===== config.mk =====
export PLATFORM = asap7
export DESIGN_NAME = secuenciador_mult
export DESIGN_NICKNAME = d
export VERILOG_FILES = /design/src/rtl/secuenciador_pkg.sv /design/src/rtl/secuenciador_mult_fifo.sv /design/src/rtl/secuenciador_mult.sv
export SDC_FILE = /design/constraint.sdc
export NUM_CORES = 1
export LEC_CHECK = 0
export ABC_AREA = 1
export CORE_ASPECT_RATIO = 2
export CORE_MARGIN = 1
export CORE_UTILIZATION = 60
export CORNER = WC
export CTS_BUF_LIST = BUFx16f_ASAP7_75t_R
export DETAILED_ROUTE_END_ITERATION = 6
export DONT_BUFFER_PORTS = 1
export GPL_ROUTABILITY_DRIVEN = 0
export GPL_TIMING_DRIVEN = 0
export PLACE_DENSITY = 0.89
export SKIP_CTS_REPAIR_TIMING = 1
export SYNTH_ARGS = -nofsm -noshare
export SYNTH_HDL_FRONTEND = slang
export SYNTH_SLANG_ARGS = --single-unit

===== constraint.sdc =====
# times in ps, capacitances in fF
create_clock -name clk -period 460 [get_ports clk]
set_clock_uncertainty 20 [all_clocks]
set_input_delay 138 -clock clk [delete_from_list [all_inputs] [get_ports clk]]
set_output_delay 138 -clock clk [all_outputs]
set_load 3 [all_outputs]

===== src/rtl/secuenciador_pkg.sv =====
// Shared types and width helpers for the Booth-multiplier operand sequencer.
package secuenciador_pkg;

   // Sequencer states; the top module mirrors these as plain constants.
   typedef enum logic [1:0] {
      IDLE    = 2'd0,
      LANZAR  = 2'd1,
      ESPERA  = 2'd2,
      ENTREGA = 2'd3
   } estado_e;

   // Product width for an operand width of n bits.
   function automatic int prod_w(input int n);
      return 2 * n;
   endfunction

   // Fill-level width: must represent 0..depth inclusive.
   function automatic int cnt_w(input int depth);
      return $clog2(depth) + 1;
   endfunction

   // Watchdog width: counts 0..timeout-1; timeout >= 2 keeps this >= 1.
   function automatic int wd_w(input int timeout);
      return (timeout <= 2) ? 1 : $clog2(timeout);
   endfunction

endpackage


===== src/rtl/secuenciador_mult_fifo.sv =====
// Operand FIFO: stores {multiplicando, multiplicador} pairs, first-word
// fall-through read port, power-of-two depth so pointers wrap naturally.
module fifo_operandos
   import secuenciador_pkg::*;
#(
   parameter int WIDTH = 6,
   parameter int DEPTH = 4
) (
   input  logic                   clk,
   input  logic                   rst_n,
   input  logic                   push_i,
   input  logic                   pop_i,
   input  logic [WIDTH-1:0]       dato_i,
   output logic [WIDTH-1:0]       dato_o,
   output logic                   full_o,
   output logic                   empty_o,
   output logic [$clog2(DEPTH):0] count_o
);
   localparam int PTR_W = $clog2(DEPTH);
   localparam int CNT_W = cnt_w(DEPTH);

   logic [WIDTH-1:0] mem_q [DEPTH];
   logic [PTR_W-1:0] wr_ptr_q, wr_ptr_d;
   logic [PTR_W-1:0] rd_ptr_q, rd_ptr_d;
   logic [CNT_W-1:0] count_q, count_d;
   logic             push_ok, pop_ok;

   assign full_o  = (count_q == CNT_W'(DEPTH));
   assign empty_o = (count_q == '0);
   assign count_o = count_q;
   assign dato_o  = mem_q[rd_ptr_q];

   // Guard against overflow/underflow regardless of what the caller does.
   assign push_ok = push_i && !full_o;
   assign pop_ok  = pop_i && !empty_o;

   // Pointer and fill-level next state; simultaneous push+pop leaves count unchanged.
   always_comb begin
      wr_ptr_d = wr_ptr_q;
      rd_ptr_d = rd_ptr_q;
      count_d  = count_q;
      if (push_ok) wr_ptr_d = wr_ptr_q + PTR_W'(1);
      if (pop_ok)  rd_ptr_d = rd_ptr_q + PTR_W'(1);
      case ({push_ok, pop_ok})
         2'b10:   count_d = count_q + CNT_W'(1);
         2'b01:   count_d = count_q - CNT_W'(1);
         default: count_d = count_q;
      endcase
   end

   // Pointer/count registers.
   always_ff @(posedge clk or negedge rst_n) begin
      if (!rst_n) begin
         wr_ptr_q <= '0;
         rd_ptr_q <= '0;
         count_q  <= '0;
      end else begin
         wr_ptr_q <= wr_ptr_d;
         rd_ptr_q <= rd_ptr_d;
         count_q  <= count_d;
      end
   end

   // Storage array; cleared on reset so stale pairs never reappear.
   always_ff @(posedge clk or negedge rst_n) begin
      if (!rst_n) begin
         for (int i = 0; i < DEPTH; i++) mem_q[i] <= '0;
      end else if (push_ok) begin
         mem_q[wr_ptr_q] <= dato_i;
      end
   end

endmodule


===== src/rtl/secuenciador_mult.sv =====
// Operand sequencer in front of the sequential Booth multiplier: buffers
// operand pairs, launches one multiplication at a time, waits for the rising
// edge of Fin, and returns the product with echoed operands. A watchdog
// abandons operations whose Fin never arrives.
//
//   state   | meaning
//   --------+------------------------------------------------------------
//   IDLE    | waiting for a queued pair; pops and loads operands
//   LANZAR  | mult_start high for this single cycle, watchdog cleared
//   ESPERA  | operands held, waiting for Fin rise or watchdog expiry
//   ENTREGA | result presented on out_*, waiting for out_ready
module secuenciador_mult
   import secuenciador_pkg::*;
#(
   parameter int NUM_BITS       = 3,
   parameter int FIFO_DEPTH     = 4,
   parameter int TIMEOUT_CYCLES = 64
) (
   input  logic                        clk,
   input  logic                        rst_n,
   input  logic                        in_valid,
   output logic                        in_ready,
   input  logic [NUM_BITS-1:0]         in_multiplicando,
   input  logic [NUM_BITS-1:0]         in_multiplicador,
   output logic [NUM_BITS-1:0]         mult_multiplicando,
   output logic [NUM_BITS-1:0]         mult_multiplicador,
   output logic                        mult_start,
   input  logic [2*NUM_BITS-1:0]       mult_resultado,
   input  logic                        mult_fin,
   output logic                        out_valid,
   input  logic                        out_ready,
   output logic [2*NUM_BITS-1:0]       out_resultado,
   output logic [NUM_BITS-1:0]         out_multiplicando,
   output logic [NUM_BITS-1:0]         out_multiplicador,
   output logic [$clog2(FIFO_DEPTH):0] ocupacion,
   output logic                        err_timeout
);
   localparam int PROD_W = prod_w(NUM_BITS);
   localparam int CNT_W  = cnt_w(FIFO_DEPTH);
   localparam int WD_W   = wd_w(TIMEOUT_CYCLES);

   localparam logic [WD_W-1:0] WD_LIMIT = WD_W'(TIMEOUT_CYCLES - 1);

   localparam logic [1:0] S_IDLE    = IDLE;
   localparam logic [1:0] S_LANZAR  = LANZAR;
   localparam logic [1:0] S_ESPERA  = ESPERA;
   localparam logic [1:0] S_ENTREGA = ENTREGA;

   logic [1:0]          estado_q, estado_d;
   logic [NUM_BITS-1:0] mult_a_q, mult_a_d;
   logic [NUM_BITS-1:0] mult_b_q, mult_b_d;
   logic                start_q, start_d;
   logic [WD_W-1:0]     wd_q, wd_d;
   logic                fin_q;
   logic                out_valid_q, out_valid_d;
   logic [PROD_W-1:0]   out_res_q, out_res_d;
   logic [NUM_BITS-1:0] out_a_q, out_a_d;
   logic [NUM_BITS-1:0] out_b_q, out_b_d;
   logic                err_q, err_d;

   logic                fifo_push, fifo_pop, fifo_full, fifo_empty;
   logic [PROD_W-1:0]   fifo_din, fifo_dout;
   logic [CNT_W-1:0]    fifo_count;
   logic                fin_rise;

   assign fifo_din  = {in_multiplicando, in_multiplicador};
   assign fifo_push = in_valid && !fifo_full;
   assign fifo_pop  = (estado_q == S_IDLE) && !fifo_empty;

   fifo_operandos #(
      .WIDTH (PROD_W),
      .DEPTH (FIFO_DEPTH)
   ) u_fifo (
      .clk     (clk),
      .rst_n   (rst_n),
      .push_i  (fifo_push),
      .pop_i   (fifo_pop),
      .dato_i  (fifo_din),
      .dato_o  (fifo_dout),
      .full_o  (fifo_full),
      .empty_o (fifo_empty),
      .count_o (fifo_count)
   );

   // Fin is a level; only its rising edge inside ESPERA counts as completion.
   assign fin_rise = mult_fin && !fin_q;

   assign in_ready           = !fifo_full;
   assign ocupacion          = fifo_count;
   assign mult_multiplicando = mult_a_q;
   assign mult_multiplicador = mult_b_q;
   assign mult_start         = start_q;
   assign out_valid          = out_valid_q;
   assign out_resultado      = out_res_q;
   assign out_multiplicando  = out_a_q;
   assign out_multiplicador  = out_b_q;
   assign err_timeout        = err_q;

   // Sequencing FSM and datapath next-state.
   always_comb begin
      estado_d    = estado_q;
      mult_a_d    = mult_a_q;
      mult_b_d    = mult_b_q;
      start_d     = 1'b0;
      wd_d        = wd_q;
      out_valid_d = out_valid_q;
      out_res_d   = out_res_q;
      out_a_d     = out_a_q;
      out_b_d     = out_b_q;
      err_d       = err_q;
      case (estado_q)
         S_IDLE: begin
            if (!fifo_empty) begin
               mult_a_d = fifo_dout[PROD_W-1:NUM_BITS];
               mult_b_d = fifo_dout[NUM_BITS-1:0];
               start_d  = 1'b1;
               estado_d = S_LANZAR;
            end
         end
         S_LANZAR: begin
            wd_d     = '0;
            estado_d = S_ESPERA;
         end
         S_ESPERA: begin
            // A Fin edge on the last allowed cycle still counts as success.
            if (fin_rise) begin
               out_res_d   = mult_resultado;
               out_a_d     = mult_a_q;
               out_b_d     = mult_b_q;
               out_valid_d = 1'b1;
               estado_d    = S_ENTREGA;
            end else if (wd_q == WD_LIMIT) begin
               err_d    = 1'b1;
               estado_d = S_IDLE;
            end else begin
               wd_d = wd_q + WD_W'(1);
            end
         end
         S_ENTREGA: begin
            if (out_ready) begin
               out_valid_d = 1'b0;
               estado_d    = S_IDLE;
            end
         end
         default: estado_d = S_IDLE;
      endcase
   end

   // State, operand, watchdog and result registers.
   always_ff @(posedge clk or negedge rst_n) begin
      if (!rst_n) begin
         estado_q    <= S_IDLE;
         mult_a_q    <= '0;
         mult_b_q    <= '0;
         start_q     <= 1'b0;
         wd_q        <= '0;
         fin_q       <= 1'b0;
         out_valid_q <= 1'b0;
         out_res_q   <= '0;
         out_a_q     <= '0;
         out_b_q     <= '0;
         err_q       <= 1'b0;
      end else begin
         estado_q    <= estado_d;
         mult_a_q    <= mult_a_d;
         mult_b_q    <= mult_b_d;
         start_q     <= start_d;
         wd_q        <= wd_d;
         fin_q       <= mult_fin;
         out_valid_q <= out_valid_d;
         out_res_q   <= out_res_d;
         out_a_q     <= out_a_d;
         out_b_q     <= out_b_d;
         err_q       <= err_d;
      end
   end

endmodule


# After elaboration in Yosys (flattened, before gate mapping)

Index checks and enable logic that the tools add are counted.

Flip-flop bits (word level): 61
Latch bits: 0
Bits in writable memories: 0
Memory bits (read-only): 0
Input port bits: 17
Word-level logic and storage cells: 83
Memories kept: 0

$add $sub $neg: 5
$mul: 0
Divide/modulo/power cells: 0
$lt $le $gt $ge: 3
Eq/ne operators: 13
Shifts and indexed selects: 0
Mux-type cells: 20
Bitwise logic cells: 4
Reduce and logical (&&, ||, !) cells: 20

Operators by type and width:

| kind                | number |
|---|---|
| $mux 6              | 5 |
| $bwmux 24           | 1 |
| $bmux 6 s2          | 1 |
| $demux 6 s2         | 1 |
| $pmux 6 s2          | 1 |
| $reduce_and 3->1    | 4 |
| $ne 2x2->1 const B  | 5 |
| $mux 2              | 4 |
| $pmux 2 s4          | 1 |
| $add 6x1->6 const B | 1 |
| $eq 2x2->1 const B  | 3 |
| $eq 6x6->1 const B  | 1 |
| $ge 3x3->1 const B  | 2 |
| $logic_and 1x1->1   | 6 |
| $not 2->3           | 2 |
| $pmux 3 s2          | 1 |
| $reduce_bool 2->1   | 3 |
| $add 2x1->2 const B | 2 |
| $eq 2x1->1 const B  | 2 |
| $mux 1              | 4 |
| $reduce_and 2->1    | 2 |
| $add 3x1->3 const B | 1 |
| $eq 3x3->1 const B  | 1 |
| $logic_not 1->1     | 3 |
| other kinds (7)     | 8 |

# Depth between registers and ports, before layout

Gate-level depths: netlist of the first run.

Depth in word-level cells: 6
Mapped depth: 7
Mapped depth without buffers: 7

# By module

A second synthesis of the first run with hierarchy kept.

Cell total of the unflattened synthesis: 335
Area, all modules: 47.793 um2

By module, submodules not included:

| module            | instances | cells an instance | area each (um2) | seq. area each (um2) |
|---|---|---|---|---|
| fifo_operandos    | 1         | 173               | 25.180          | 11.751 |
| secuenciador_mult | 1         | 162               | 22.614          | 11.372 |

# Worst setup path after synthesis of the first run

No wires, ideal clock.

Kind: register to register
Start: register u_fifo.count_q[1], in the netlist u_fifo.count_o[1]
End: register u_fifo.mem_q[3] (netlist name)
Library setup time: 38.7 ps
Arrival time: 355.1 ps
Data required time: 401.3 ps
Path slack: 46.3 ps
Cell stages (with the launch flop): 7
Path buffers: 1
Clock period less this slack: 413.7 ps
Cells stage by stage: DFFASRHQNx1 NAND2x2 OAI21x1 NOR2x2 BUFx3 AO21x1 OAI21x1

Longest elaborated chain between the ends: 4

RTL lines:

| element                        | RTL line                                              | source |
|---|---|---|
| start: declaration             | secuenciador_mult_fifo.sv:25                          | `logic [CNT_W-1:0] count_q, count_d;` |
| start signal: assignment       | secuenciador_mult_fifo.sv:60                          | `count_q <= count_d;` |
| $eq 3x3->1 *                   | secuenciador_mult_fifo.sv:28                          | `assign full_o = (count_q == CNT_W'(DEPTH));` |
| $logic_not 1->1 *              | secuenciador_mult_fifo.sv:34, secuenciador_mult.sv:67 |  |
| $logic_and 1x1->1              | secuenciador_mult.sv:67                               | `assign fifo_push = in_valid && !fifo_full;` |
| $logic_and 1x1->1 *            | secuenciador_mult_fifo.sv:34                          | `assign push_ok = push_i && !full_o;` |
| end signal: indexed assignment | secuenciador_mult_fifo.sv:69                          | `mem_q[wr_ptr_q] <= dato_i;` |
| end: declaration               | secuenciador_mult_fifo.sv:22                          | `logic [WIDTH-1:0] mem_q [DEPTH];` |

Every way passes the cells marked *; elsewhere a longest branch is shown, timed or not.
A chain may end at the register's enable or synchronous reset.

# Worst setup path in the final report of the first run

Start: register u_fifo.count_q[1], in the netlist u_fifo.count_o[1]
End: output in_ready

Longest elaborated chain between the ends: 2

RTL lines:

| element          | RTL line                     | source |
|---|---|---|
| $eq 3x3->1       | secuenciador_mult_fifo.sv:28 |  |
| $logic_not 1->1  | secuenciador_mult.sv:88      | `assign in_ready = !fifo_full;` |
| end: declaration | secuenciador_mult.sv:22      | `output logic in_ready,` |

No other way between the ends.

==> results.py, run 1 <==
metrics = {
    "timing": {
        "finalCritPeriodShare": 0.982,
        "tightestPinTransition_ps": 150,
        "rsz0062_at_grt": "true",
        "finalHoldViolations": 0,
        "final_sum_of_negative_setup_slack_ps": 0,
        "maxSlewHeadroom": 0.530,
        "setup_violations": 0,
        "post-route-min-period_ps": 452,
        "timing.final.ws_setup_ps": 8.29,
        "final-max-slew-violation-count": 0,
        "max_freq_mhz": 2210,
    },
    "clocking": {
        "cts.path.max_buffers": 2,
        "cts.root.buffer_cell": "BUFx16f",
        "cts_num_sinks": 61,
        "clk_pin_slew_worst_paths_ps": 14,
        "cts_made_buffers": 9,
        "htree_levels": 3,
        "worst_skew_pair_later_pin_latency_ps": 65,
        "tritoncts": "built",
    },
    "power_and_ir_drop": {
        "vdd_ir_drop_max_uv": 3420,
        "post-layout-total-power_mw": 0.743,
        "power.density_mw_per_mm2": 12900,
        "leakage_nw": 486,
    },
    "route": {
        "num_vias": 3138,
        "route.final.wire_length_um": 868,
        "via_per_inst": 5.98,
        "routed_wire_length_per_instance_um": 1.65,
        "dr_iter_0_viols": 39,
        "detailedRoute.firstPassIterationCount": 2,
        "route.antenna.remaining_nets": 0,
        "drc": 0,
    },
    "synth": {
        "synth_compound_gate_area_share": 0.191,
        "synth_seq_cells": 61,
        "synth_area_leader_cell": "DFFASRHQNx1",
        "yosysTopAreaCellShare": 0.476,
        "synth_comb_area_leader": "simple AND/OR/NAND/NOR gates",
        "synthAdderAreaFrac": 0,
        "synth-warning-count": 1,
        "fraction_of_the_yosys_area_taken_by_sequential_cells": 0.476,
        "post_synth_xor_area_fraction": 0.0198,
        "syn_avg_cell_area_um2": 0.137,
        "yosys.cell_types.count": 22,
        "synth_area_um2": 48.6,
        "netlist_instances": 354,
        "synthSimpleGateAreaFrac": 0.237,
        "synth_area_leaders": "DFFASRHQNx1, NAND2x1, AO21x1",
    },
    "floorplanning": {
        "dieArea_um2": 123,
        "io-pin-count": 42,
        "start_util": 0.620,
        "row_count": 46,
        "die_x_um": 8.37,
        "die_h_um": 14.7,
        "design.core.area_um2": 78.5,
    },
    "cells_and_area": {
        "register_area_um2": 23.1,
        "finish.net_count": 445,
        "area_growth_from_synthesis_to_layout_pct": 18.4,
        "finalCoreUtilization": 0.734,
        "num_antenna_cells": 0,
        "post_layout_nonfiller_instances": 525,
        "multi_input_area_um2": 21.8,
        "layout_cell_share_with_drive_strength_beyond_1": 0.145,
        "n_fill_cell": 385,
    },
    "grt": {
        "grt_first_pass_wirelength_um": 1400,
        "grt_util_all_layers": 0.0920,
        "grt_start_max_net_pins": 62,
        "gr-total-overflow": 0,
        "number_of_global_route_vias_before_repair": 3035,
    },
    "setup_path": {
        "arrival_ps": 294,
        "crit_required_ps": 302,
        "crit_fanout": 4,
        "capturing_element_type_of_the_critical_path": "primary output",
        "timing.critical_path.from_type": "flip-flop",
        "worst-r2r-setup-slack_ps": 17,
        "path_class": "flip-flop to primary output",
    },
    "min_path": {
        "holdCritPathClass": "input pin to async pin",
    },
    "run_status": {
        "run_status": "complete, no violations",
    },
    "placed_design": {
        "place_hpwl_um": 661,
        "dp.cells": 506,
        "placement.setup.worst_slack_ps": 5.83,
        "portBuffers": 0,
    },
    "flow_run": {
        "drv_cap": 0,
    },
}
==> Yosys cell counts, drive strengths merged <==
cell       number
NAND3           7
AND2            8
NOR2           39
AOI211          1
TIEHI           1
NAND2          59
AO31            1
OAI21          25
AND3            6
XNOR2           1
INV            62
AO21           39
AOI21          15
DFFASRHQN      61
OA21            8
XOR2            5
BUF            12
OR3             4
==> layout make-up <==
type	count	share of cell area
sequential	61	0.402
buffer	12	0.0162
clock buffer	9	0.0501
timing repair buffer	3	0.00380
tie	61	0.0463
multi-input combinational	218	0.378
clock inverter	7	0.00886
inverter	62	0.0484
tap	92	0.0466
==> kinds of logic after synthesis <==
kind of cell,after synthesis
other cells,1
flops,61
xor+xnor,6
compound gates,89
simple gates,123
buf+inv,74
==> layer usage <==
layer / GRT usage / vias to the layer above / wire length (um)
M1: - / 1185 / -
M2: 0.157 / 1753 / 244
M3: 0.220 / 165 / 514
M4: 0.0293 / 35 / 67
M5: 0.0387 / 0 / 41
M6: 0 / 0 / 0
M7: 0 / - / 0
==> cells in the final DEF, fill, tap and decap left out <==
cell	count
DFFASRHQNx1	61
TIEHIx1	61
NAND2x1	58
INVx1	57
AO21x1	39
NOR2x1	36
OAI21x1	25
AOI21x1	15
BUFx2	11
BUFx16f	9
INVx2	8
AND2x2	8
OA21x2	8
NAND3x1	7
AND3x1	6
XOR2x2	5
OR3x1	4
BUFx3	4
NOR2x2	3
INVx3	2
NAND2x2	1
AO31x2	1
XNOR2x2	1
AOI211x1	1
INVx5	1
INVx4	1
==> power breakdown <==
group	switching (mW)	internal [mW]
Combinational	0.201	0.136
Clock	0.0570	0.109
Sequential	0.0396	0.200
Total	0.297	0.445
==> through the flow <==
step	instance area (um2)	hold slack, ps
finish	57.6	23.2
global route	57.6	18.5
CTS	57.3	22.9
detailed placement	53.9	78.9
global placement	53.9	78.1
floorplan	51.2	75.1
==> worst paths after layout <==
kind	start	endpoint	cells after the start
worst max-delay path	u_fifo.count_o[1]	in_ready	2
worst max register to register	estado_q[1]	wd_q[0]	6
worst min-delay path	rst_n	wd_q[3]	0
max in group asynchronous	rst_n	u_fifo.mem_q[10]	0
min in group clk	mult_fin	fin_q	0
worst min register to register	u_fifo.mem_q[12]	u_fifo.mem_q[12]	2
==> flip-flops by register name, indices dropped and copies added, names as in the netlist <==
name,cells
wd_q,6
err_timeout,1
u_fifo.count_o,3
u_fifo.rd_ptr_q,2
out_multiplicando,3
mult_multiplicando,3
out_multiplicador,3
fin_q,1
estado_q,2
u_fifo.wr_ptr_q,2
mult_multiplicador,3
mult_start,1
u_fifo.mem_q,24
out_valid,1
out_resultado,6
==> worst max-delay path, stage by stage (launching register included) <==
cell and delay [ps]:
DFFASRHQNx1 119, INVx2 43, OR3x1 68
(Power assumes the default switching activity.)
==> run 2, diff against run 1 <==
--- a/config.mk
+++ b/config.mk
@@ -8,7 +8,7 @@
 export ABC_AREA = 1
 export CORE_ASPECT_RATIO = 2
 export CORE_MARGIN = 1
-export CORE_UTILIZATION = 60
+export CORE_UTILIZATION = 57
 export CORNER = WC
 export CTS_BUF_LIST = BUFx16f_ASAP7_75t_R
 export DETAILED_ROUTE_END_ITERATION = 6
==> constraint.sdc (replaced) <==
# times in ps, capacitances in fF
create_clock -name clk -period 400 [get_ports clk]
set_clock_uncertainty 20 [all_clocks]
set_input_delay 120 -clock clk [delete_from_list [all_inputs] [get_ports clk]]
set_output_delay 120 -clock clk [all_outputs]
set_load 3 [all_outputs]
==> results.py, run 2 (synthesis gave the netlist of run 1 again) <==
metrics = {
    "clocking": {
        "worst_skew_pair_later_pin_latency_ps": 65,
        "tritoncts": "built",
        "cts.root.buffer_cell": "BUFx16f",
        "cts_made_buffers": 9,
        "cts.path.max_buffers": 2,
        "htree_levels": 3,
        "cts_num_sinks": 61,
        "clk_pin_slew_worst_paths_ps": 14,
    },
    "timing": {
        "rsz0062_at_grt": "true",
        "final-max-slew-violation-count": 0,
        "finalCritPeriodShare": 1.09,
        "setup_violations": 27,
        "finalHoldViolations": 0,
        "max_freq_mhz": 2300,
        "post-route-min-period_ps": 435,
        "timing.final.ws_setup_ps": -34.6,
        "maxSlewHeadroom": 0.533,
        "final_sum_of_negative_setup_slack_ps": -394,
        "tightestPinTransition_ps": 149,
    },
    "power_and_ir_drop": {
        "power.density_mw_per_mm2": 14900,
        "share_comb_of_total_power": 0.495,
        "vdd_ir_drop_max_uv": 4970,
        "share_seq_of_total_power": 0.300,
        "clockPowerShare": 0.206,
        "p_sw_mw": 0.367,
        "sw_frac_of_total": 0.402,
        "cell_internal_pwr_mw": 0.546,
        "post-layout-total-power_mw": 0.914,
        "leakage_nw": 552,
    },
    "route": {
        "detailedRoute.firstPassIterationCount": 4,
        "dr_wl_m3_um": 526,
        "dr_iter_0_viols": 51,
        "route.antenna.remaining_nets": 0,
        "drc": 0,
        "m4_wirelength_um": 121,
        "routed_wire_length_per_instance_um": 1.75,
        "route.layer.m2.wl_um": 284,
        "top_layer_used": "M5",
        "route.final.wire_length_um": 965,
        "via_per_inst": 5.95,
        "num_vias": 3287,
    },
    "cells_and_area": {
        "top_register": "u_fifo.mem_q",
        "max_ffs_per_register": 24,
        "finish.net_count": 468,
        "num_antenna_cells": 0,
        "n_fill_cell": 345,
        "post_layout_nonfiller_instances": 552,
        "area_growth_from_synthesis_to_layout_pct": 26.1,
        "layout_cell_share_with_drive_strength_beyond_1": 0.241,
        "layout_common_cells": "DFFASRHQNx1, TIEHIx1, INVx1",
    },
    "setup_path": {
        "worst-r2r-setup-slack_ps": -24,
        "crit_fanout": 4,
        "cell_at_the_slowest_stage_of_the_critical_path": "DFFASRHQNx1",
        "timing.critical_path.from_type": "flip-flop",
        "cpPeakStageDelay_ps": 120,
        "crit_chain": "INVx2, OR3x1",
        "arrival_ps": 295,
        "path_class": "flip-flop to primary output",
        "capturing_element_type_of_the_critical_path": "primary output",
        "crit_required_ps": 260,
    },
    "floorplanning": {
        "dieArea_um2": 128,
        "start_util": 0.579,
        "row_count": 48,
        "design.core.area_um2": 84.0,
        "io-pin-count": 42,
        "die_h_um": 15.1,
        "die_x_um": 8.53,
    },
    "placed_design": {
        "portBuffers": 0,
        "place_hpwl_um": 604,
        "dp.cells": 510,
    },
    "run_status": {
        "failing_checks": "negative setup slack",
        "run_status": "finished with violations",
    },
    "grt": {
        "gr-total-overflow": 0,
        "grt_start_max_net_pins": 62,
        "number_of_global_route_vias_before_repair": 2891,
        "grt_first_pass_wirelength_um": 1360,
        "grt_util_all_layers": 0.0865,
    },
    "flow_run": {
        "drv_cap": 0,
    },
    "min_path": {
        "holdCritPathClass": "input pin to async pin",
    },
}
## run 2: changes by cell type in the layout (fill, tap and decap cells not counted), sizes merged
cell / change
BUF: +23
## run 2: power by group through the flow
stage	sequential (mW)	combinational (mW)	clock, mW
finish	0.274	0.452	0.188
global route	0.277	0.472	0.193
global placement	0.274	0.380	0
detailed placement	0.276	0.384	0
CTS	0.275	0.387	0.188
floorplan	0.270	0.349	0
## run 2: final timing paths
path,start,endpoint,cells after the start
max,u_fifo.count_o[1],in_ready,2
min,rst_n,out_resultado[1],0
max reg2reg,u_fifo.count_o[0],u_fifo.mem_q[20],7
min reg2reg,u_fifo.mem_q[13],u_fifo.mem_q[13],2
max in group asynchronous,rst_n,u_fifo.mem_q[10],0
min in group clk,mult_fin,fin_q,0
## run 2: cell type report
cell class              count  area [um2]  area share
plain buffers              12        1.18      0.0193
clock buffers               9        2.89      0.0471
clock inverters             7       0.423     0.00690
inverters                  62        2.81      0.0459
multi-input cells         218        23.1       0.377
flip-flops and latches     61        23.1       0.377
well taps                  96        2.80      0.0457
tie cells                  61        2.67      0.0435
repair buffers             26        2.29      0.0373
## run 2: stage by stage
step                      worst slack (ps)  instance area, um2   util  hold slack [ps]
after floorplan                      -12.7                51.3      -             71.8
after global placement               -34.9                54.1  0.644             73.7
after detailed placement             -39.7                54.1  0.644             73.3
after CTS                            -53.9                57.4  0.684             3.77
after global routing                 -43.3                61.3  0.730             2.58
final                                -34.6                61.3  0.730             4.82
## run 2: routing by layer
metal	up-vias	GRT usage
M7	-	0
M5	0	0.0411
M3	248	0.170
M2	1782	0.180
M4	26	0.0351
M6	0	0
M1	1231	-
## run 2: critical path, delay by kind of cell (launching register included)
family	cells	cell delay (ps)
buffers and inverters	1	43
and+or+nand+nor	1	68
DFF	1	120
